==> config.mk <==
export PLATFORM = asap7
export DESIGN_NAME = tree_sum_accumulator
export DESIGN_NICKNAME = d
export VERILOG_FILES = /design/src/rtl/tree_sum_accumulator.sv
export SDC_FILE = /design/constraint.sdc
export NUM_CORES = 1
export LEC_CHECK = 0
export ABC_AREA = 1
export BUFFER_PORTS_ARGS = -buffer_cell BUFx2_ASAP7_75t_R
export CELL_PAD_IN_SITES_DETAIL_PLACEMENT = 0
export CELL_PAD_IN_SITES_GLOBAL_PLACEMENT = 1
export CORE_ASPECT_RATIO = 0.9
export CORE_UTILIZATION = 45
export CORNER = WC
export CTS_BUF_LIST = BUFx8_ASAP7_75t_R
export DETAILED_ROUTE_END_ITERATION = 12
export GPL_TIMING_DRIVEN = 0
export HOLD_SLACK_MARGIN = 10.0
export PLACE_DENSITY = 0.89
export SETUP_SLACK_MARGIN = 5.0
export SYNTH_ARGS = -nofsm -noshare
export SYNTH_HDL_FRONTEND = slang
export SYNTH_SLANG_ARGS = --single-unit
==> constraint.sdc <==
# times in ps, capacitances in fF
create_clock -name clk -period 660 [get_ports clk]
set_input_delay 165 -clock clk [delete_from_list [all_inputs] [get_ports clk]]
set_output_delay 165 -clock clk [all_outputs]
set_load 2 [all_outputs]
==> src/rtl/tree_sum_accumulator.sv <==
// tree_sum_accumulator
// Accumulates a stream of adder-tree root sums into groups of k_len beats and
// presents one ACC_W-bit result per group with a sticky overflow flag.
// Optional build macro: TREE_ACC_SATURATE_EN -- when defined the accumulator
// clamps to the representable limit on overflow instead of wrapping.

module tree_sum_accumulator #(
  parameter int P     = 9,
  parameter int ACC_W = 32,
  parameter int KW    = 16
) (
  input  logic             clk,
  input  logic             rst_n,
  input  logic [P-1:0]     in_data,
  input  logic             in_valid,
  output logic             in_ready,
  input  logic             signedAddition,
  input  logic [KW-1:0]    k_len,
  output logic [ACC_W-1:0] out_data,
  output logic             out_overflow,
  output logic             out_valid,
  input  logic             out_ready
);

  typedef enum logic [1:0] {IDLE, ACCUM, HOLD} state_t;

  state_t           r_state;
  logic [KW-1:0]    r_count;
  logic [KW-1:0]    r_k;
  logic             r_sign;
  logic [ACC_W-1:0] r_acc;
  logic             r_ovf;
  logic [ACC_W-1:0] r_outData;
  logic             r_outOvf;
  logic             r_outValid;

  logic             w_inReady;
  logic             w_accept;
  logic             w_firstBeat;
  logic             w_beatSign;
  logic             w_lastBeat;
  logic             w_addOvf;
  logic [KW-1:0]    w_kEff;
  logic [ACC_W-1:0] w_ext;
  logic [ACC_W-1:0] w_sum;
  logic [ACC_W-1:0] w_next;
  logic [ACC_W:0]   w_sumFull;

  // A held result blocks new input unless the consumer takes it this cycle,
  // which is what allows a new group to start with no bubble.
  assign w_inReady   = rst_n && ((r_state != HOLD) || out_ready);
  assign w_accept    = in_valid && w_inReady;

  // Any beat accepted outside ACCUM opens a new group.
  assign w_firstBeat = (r_state != ACCUM);
  assign w_kEff      = (k_len == '0) ? KW'(1) : k_len;
  assign w_beatSign  = w_firstBeat ? signedAddition : r_sign;

  assign w_ext = w_beatSign ? {{(ACC_W-P){in_data[P-1]}}, in_data}
                            : {{(ACC_W-P){1'b0}}, in_data};

  assign w_sumFull = {1'b0, r_acc} + {1'b0, w_ext};
  assign w_sum     = w_sumFull[ACC_W-1:0];

  // Signed mode: operands agree in sign but the sum does not. Unsigned: carry out.
  assign w_addOvf = r_sign ? ((r_acc[ACC_W-1] == w_ext[ACC_W-1]) &&
                              (w_sum[ACC_W-1] != r_acc[ACC_W-1]))
                           : w_sumFull[ACC_W];

  assign w_lastBeat = ((r_count + KW'(1)) == r_k);

`ifdef TREE_ACC_SATURATE_EN
  logic             r_sat;
  logic [ACC_W-1:0] w_clamp;

  // In signed mode the direction of overflow follows the accumulator sign,
  // since overflow only happens when both operands share that sign.
  assign w_clamp = r_sign ? (r_acc[ACC_W-1] ? {1'b1, {(ACC_W-1){1'b0}}}
                                            : {1'b0, {(ACC_W-1){1'b1}}})
                          : {ACC_W{1'b1}};
  assign w_next  = r_sat ? r_acc : (w_addOvf ? w_clamp : w_sum);

  // Once clamped, the accumulator stays pinned for the rest of the group.
  always_ff @(posedge clk) begin
    if (!rst_n) begin
      r_sat <= 1'b0;
    end else if (w_accept && w_firstBeat) begin
      r_sat <= 1'b0;
    end else if (w_accept) begin
      r_sat <= r_sat | w_addOvf;
    end
  end
`else
  assign w_next = w_sum;
`endif

  // Group FSM: opens groups, accumulates beats, and holds the result until taken.
  always_ff @(posedge clk) begin
    if (!rst_n) begin
      r_state    <= IDLE;
      r_count    <= '0;
      r_k        <= '0;
      r_sign     <= 1'b0;
      r_acc      <= '0;
      r_ovf      <= 1'b0;
      r_outData  <= '0;
      r_outOvf   <= 1'b0;
      r_outValid <= 1'b0;
    end else if (w_accept && w_firstBeat) begin
      r_k     <= w_kEff;
      r_sign  <= signedAddition;
      r_acc   <= w_ext;
      r_ovf   <= 1'b0;
      r_count <= KW'(1);
      if (w_kEff == KW'(1)) begin
        r_state    <= HOLD;
        r_outData  <= w_ext;
        r_outOvf   <= 1'b0;
        r_outValid <= 1'b1;
      end else begin
        r_state    <= ACCUM;
        r_outValid <= 1'b0;
      end
    end else if (w_accept) begin
      r_acc   <= w_next;
      r_ovf   <= r_ovf | w_addOvf;
      r_count <= r_count + KW'(1);
      if (w_lastBeat) begin
        r_state    <= HOLD;
        r_outData  <= w_next;
        r_outOvf   <= r_ovf | w_addOvf;
        r_outValid <= 1'b1;
      end
    end else if ((r_state == HOLD) && out_ready) begin
      r_state    <= IDLE;
      r_outValid <= 1'b0;
    end
  end

  assign in_ready     = w_inReady;
  assign out_data     = r_outData;
  assign out_overflow = r_outOvf;
  assign out_valid    = r_outValid;

endmodule

==> metrics.md <==
| Metric | Value |
|---|---|
| DR vias | `slightly below 9000` |
| Die Wd | `between 15 and 20 µm` |
| CTS buffer count | `9` |
| Starting Density | `between 40 and 50%` |
| Synth Register Bits | `about 100` |
| Synth top area share | `between 20 and 25%` |
| Antenna viol nets, final | `0` |
| Syn avg cell area | `between 0.1 and 0.15 µm²` |
| Unique cell type count in the Yosys netlist | `38` |
| M4 wire length | `202 µm` |
| H-tree levels | `3` |
| GR Overflow Total | `0` |
| Fmax | `about 1.5 GHz` |
| Pins over their slew limit | `0` |
| Worst-path clk slew | `~29 ps` |
| Remaining DRCs | `0` |
| Max_cap viols | `0` |
| # IOs | `65` |
| Peak supply drop | `about 1.3 mV` |
| Max clock buf depth | `2` |
| Ratio of cells with drive above 1 in the final layout | `between 30% and 40%` |
| Vias in the first global route | `roughly 8000` |
| Post-route minimum period | `~660 ps` |
| Clock Latency Late Sink | `82 ps` |
| Synth top cells by count | `INVx1, DFFHQNx1, OAI21x1` |
| Main synth FF type | `DFFHQNx1` |
| Core ar. | `roughly 260 µm²` |
| Hold_sp | `out_data[27]` |
| Gp weighted congestion | `0.588` |
| Dpl hpwl | `approximately 1900 µm` |
| Die height | `17.5 µm` |
| Max-slew headroom | `56.6%` |
| Die area | `335 µm²` |
| TritonCTS Sinks | `101` |
| M3 wire length | `between 1000 and 1500 µm` |
| Drt initial violations | `120` |
| DRT Pass-1 Iters | `3` |
| Setup Crit Path Kind | `reg -> reg` |
| Maximum net fanout on the critical path | `10` |
| Placed cell area | `128 µm²` |
| Mapped cell area | `about 120 µm²` |
| Outcome | `complete, no violations` |
| Fill cells | `1393` |
| Worst Hold Class | `reg -> reg` |
| Worst flop-to-flop path startpoint | `r_state[1]` |
| Ys async rst share | `0%` |
| RSZ-0062 raised after global routing | `yes` |
| Endpoints failing hold | `0` |
| Yosys synthesis warning count | `1` |
| Post-CTS Hold Buffers | `0` |
| Least-Margin Pin Slew | `between 100 and 150 ps` |
| CTS Root Cell | `BUFx8` |
| Synth-to-layout area growth | `14.7%` |
| Pleak | `roughly 1.8 µW` |
| # port buffers | `64` |
| GRT Total Usage | `under 10%` |
| Reg-to-Reg End | `r_acc[22]` |
| Worst Hold Endpoint | `out_data[27]` |
| Routed len/inst | `between 2 and 2.5 µm` |
| Routed wire length | `roughly 2500 µm` |
| Vias per cell | `between 7 and 8` |
| Min-Delay Path Depth | `3` |
| Syn Nets | `~1000` |
| Multi-input combinational cell area | `between 70 and 80 µm²` |
| Post-Synthesis Cells | `985` |
| Worst Setup Start Kind | `register` |
| Setup violators final | `0` |
| Worst EP arrival | `roughly 730 ps` |
| Reg area | `29.5 µm²` |
| Flop2flop setup slack | `roughly 4.8 ps` |
| Post-route clock period utilization | `between 90 and 100%` |
| Post-synthesis sequential area ratio | `between 20% and 30%` |
| Nets | `roughly 1100` |
| CTS tree | `done` |
| Synth top area cells | `DFFHQNx1, OAI21x1, AOI21x1, XOR2x2, INVx1` |
| Worst Clk Skew | `roughly 7.0 ps` |
| Pwr dens | `between 3000 and 4000 mW/mm²` |
| Row count | `56` |
| First-pass GRT wire length | `3870 µm` |
| Most common cell in the netlist | `INVx1` |
| Wl on M2 | `between 1000 and 1500 µm` |
| Pin count of the biggest net entering global routing | `17` |
| N_diodes | `0` |
| Cell taking the most area after synthesis | `DFFHQNx1` |
| Power, Total | `~430 µW` |
| R2r worst-path depth | `14` |
| Fin area | `approximately 140 µm²` |
| Worst Setup End Kind | `register` |
| Worst EP required | `737 ps` |
## how the worst max path moves through the flow
stage,from,end,slack [ps],cells past startpoint
6_report,r_state[1],r_acc[22],5,14
5_1_grt,r_count[0],out_data[26],-12,17
4_1_cts,r_count[0],out_data[30],5,16
3_5_place_dp,in_data[8],r_ovf,-110,18
3_3_place_gp,in_data[8],r_ovf,-104,18
2_1_floorplan,r_count[2],r_state[0],-43,14
## per-stage QoR
stage	worst slack (ps)	utilization, %	hold slack [ps]	cells	TNS (ps)
CTS	5.03	51.1	92.7	1200	0
floorplan	-42.5	-	91.4	985	-1348
global route	-11.9	52.9	97.3	1230	-231
global placement	-104	49.5	92.0	1161	-4821
finish	4.78	52.9	92.0	1230	0
detailed placement	-110	49.5	92.5	1161	-5187
## worst max-delay path, stage by stage (launching register included)
cell,delay [ps]
DFFHQNx1,100
INVx2,19
OR3x1,58
NAND2x2,37
BUFx6f,44
XOR2x2,54
NAND2x2,29
NOR2x1,24
NAND2x1,29
AOI21x1,32
AOI21x1,38
XNOR2x2,61
AO21x1,44
AO32x1,52
BUFx3,27
## final cells by class
cell class	instances	share of cell area, %
Inverter	168	5.71
Clock inverter	7	0.383
Buffer	76	6.58
Tap cell	112	2.38
Clock buffer	9	1.15
Multi-Input combinational cell	640	55.2
Sequential cell	101	21.5
Timing Repair Buffer	117	7.13
## timing repair
| item | 4_1_cts | 5_1_grt |
|---|---|---|
| gates resized for setup | 7 | 50 |
| endpoints found under the setup margin | 52 | 48 |
| setup buffers | 22 | 28 |
| gates cloned | 1 | 2 |
| pin swaps | 13 | 36 |
## power breakdown
group | total [µW] | internal (µW) | switching (µW)
logic | 171 | 79.2 | 90.8
clock network | 91.7 | 39.9 | 51.8
registers | 167 | 158 | 8.96
total | 430 | 277 | 152
## flip-flops by register name (all words and copies together) (netlist names)
register      count
r_count          16
r_k              16
r_sign            1
r_ovf             1
r_acc            32
out_data         32
out_overflow      1
r_state           2
## placed cells by master, fill, tap and decap left out, drive strengths merged
cell / count
NAND2: 67
OR5: 2
AO21: 56
AO22: 11
NOR3: 13
OAI21: 99
OAI22: 1
DFFHQN: 101
INV: 175
OA21: 57
NAND3: 46
FA: 1
OR4: 2
MAJ: 1
XNOR2: 10
OA211: 9
XOR2: 52
OR3: 8
AOI21: 87
AO32: 23
BUF: 202
NOR2: 63
OR2: 1
AND2: 25
AND3: 6
## layer usage
metal  track usage, %  up-vias  part of all wire (%)
M7                  0        -                     0
M6                  0        0                     0
M5               2.01        0                   2.4
M4               2.41       55                   8.0
M3               17.9      418                    47
M2               21.8     4722                    42
M1                  -     3452                     -
## logic make-up after synthesis
| logic type | after synthesis | share of synthesized area [%] |
|---|---|---|
| buffers and inverters | 244 | 13.5 |
| XOR/XNOR | 62 | 8.33 |
| AO/OA/AOI/OAI | 343 | 31.6 |
| adder cells (fa/ha/maj) | 2 | 0.281 |
| flip-flops | 101 | 24.6 |
| AND/OR/NAND/NOR | 233 | 21.7 |
(Power assumes the default switching activity.)
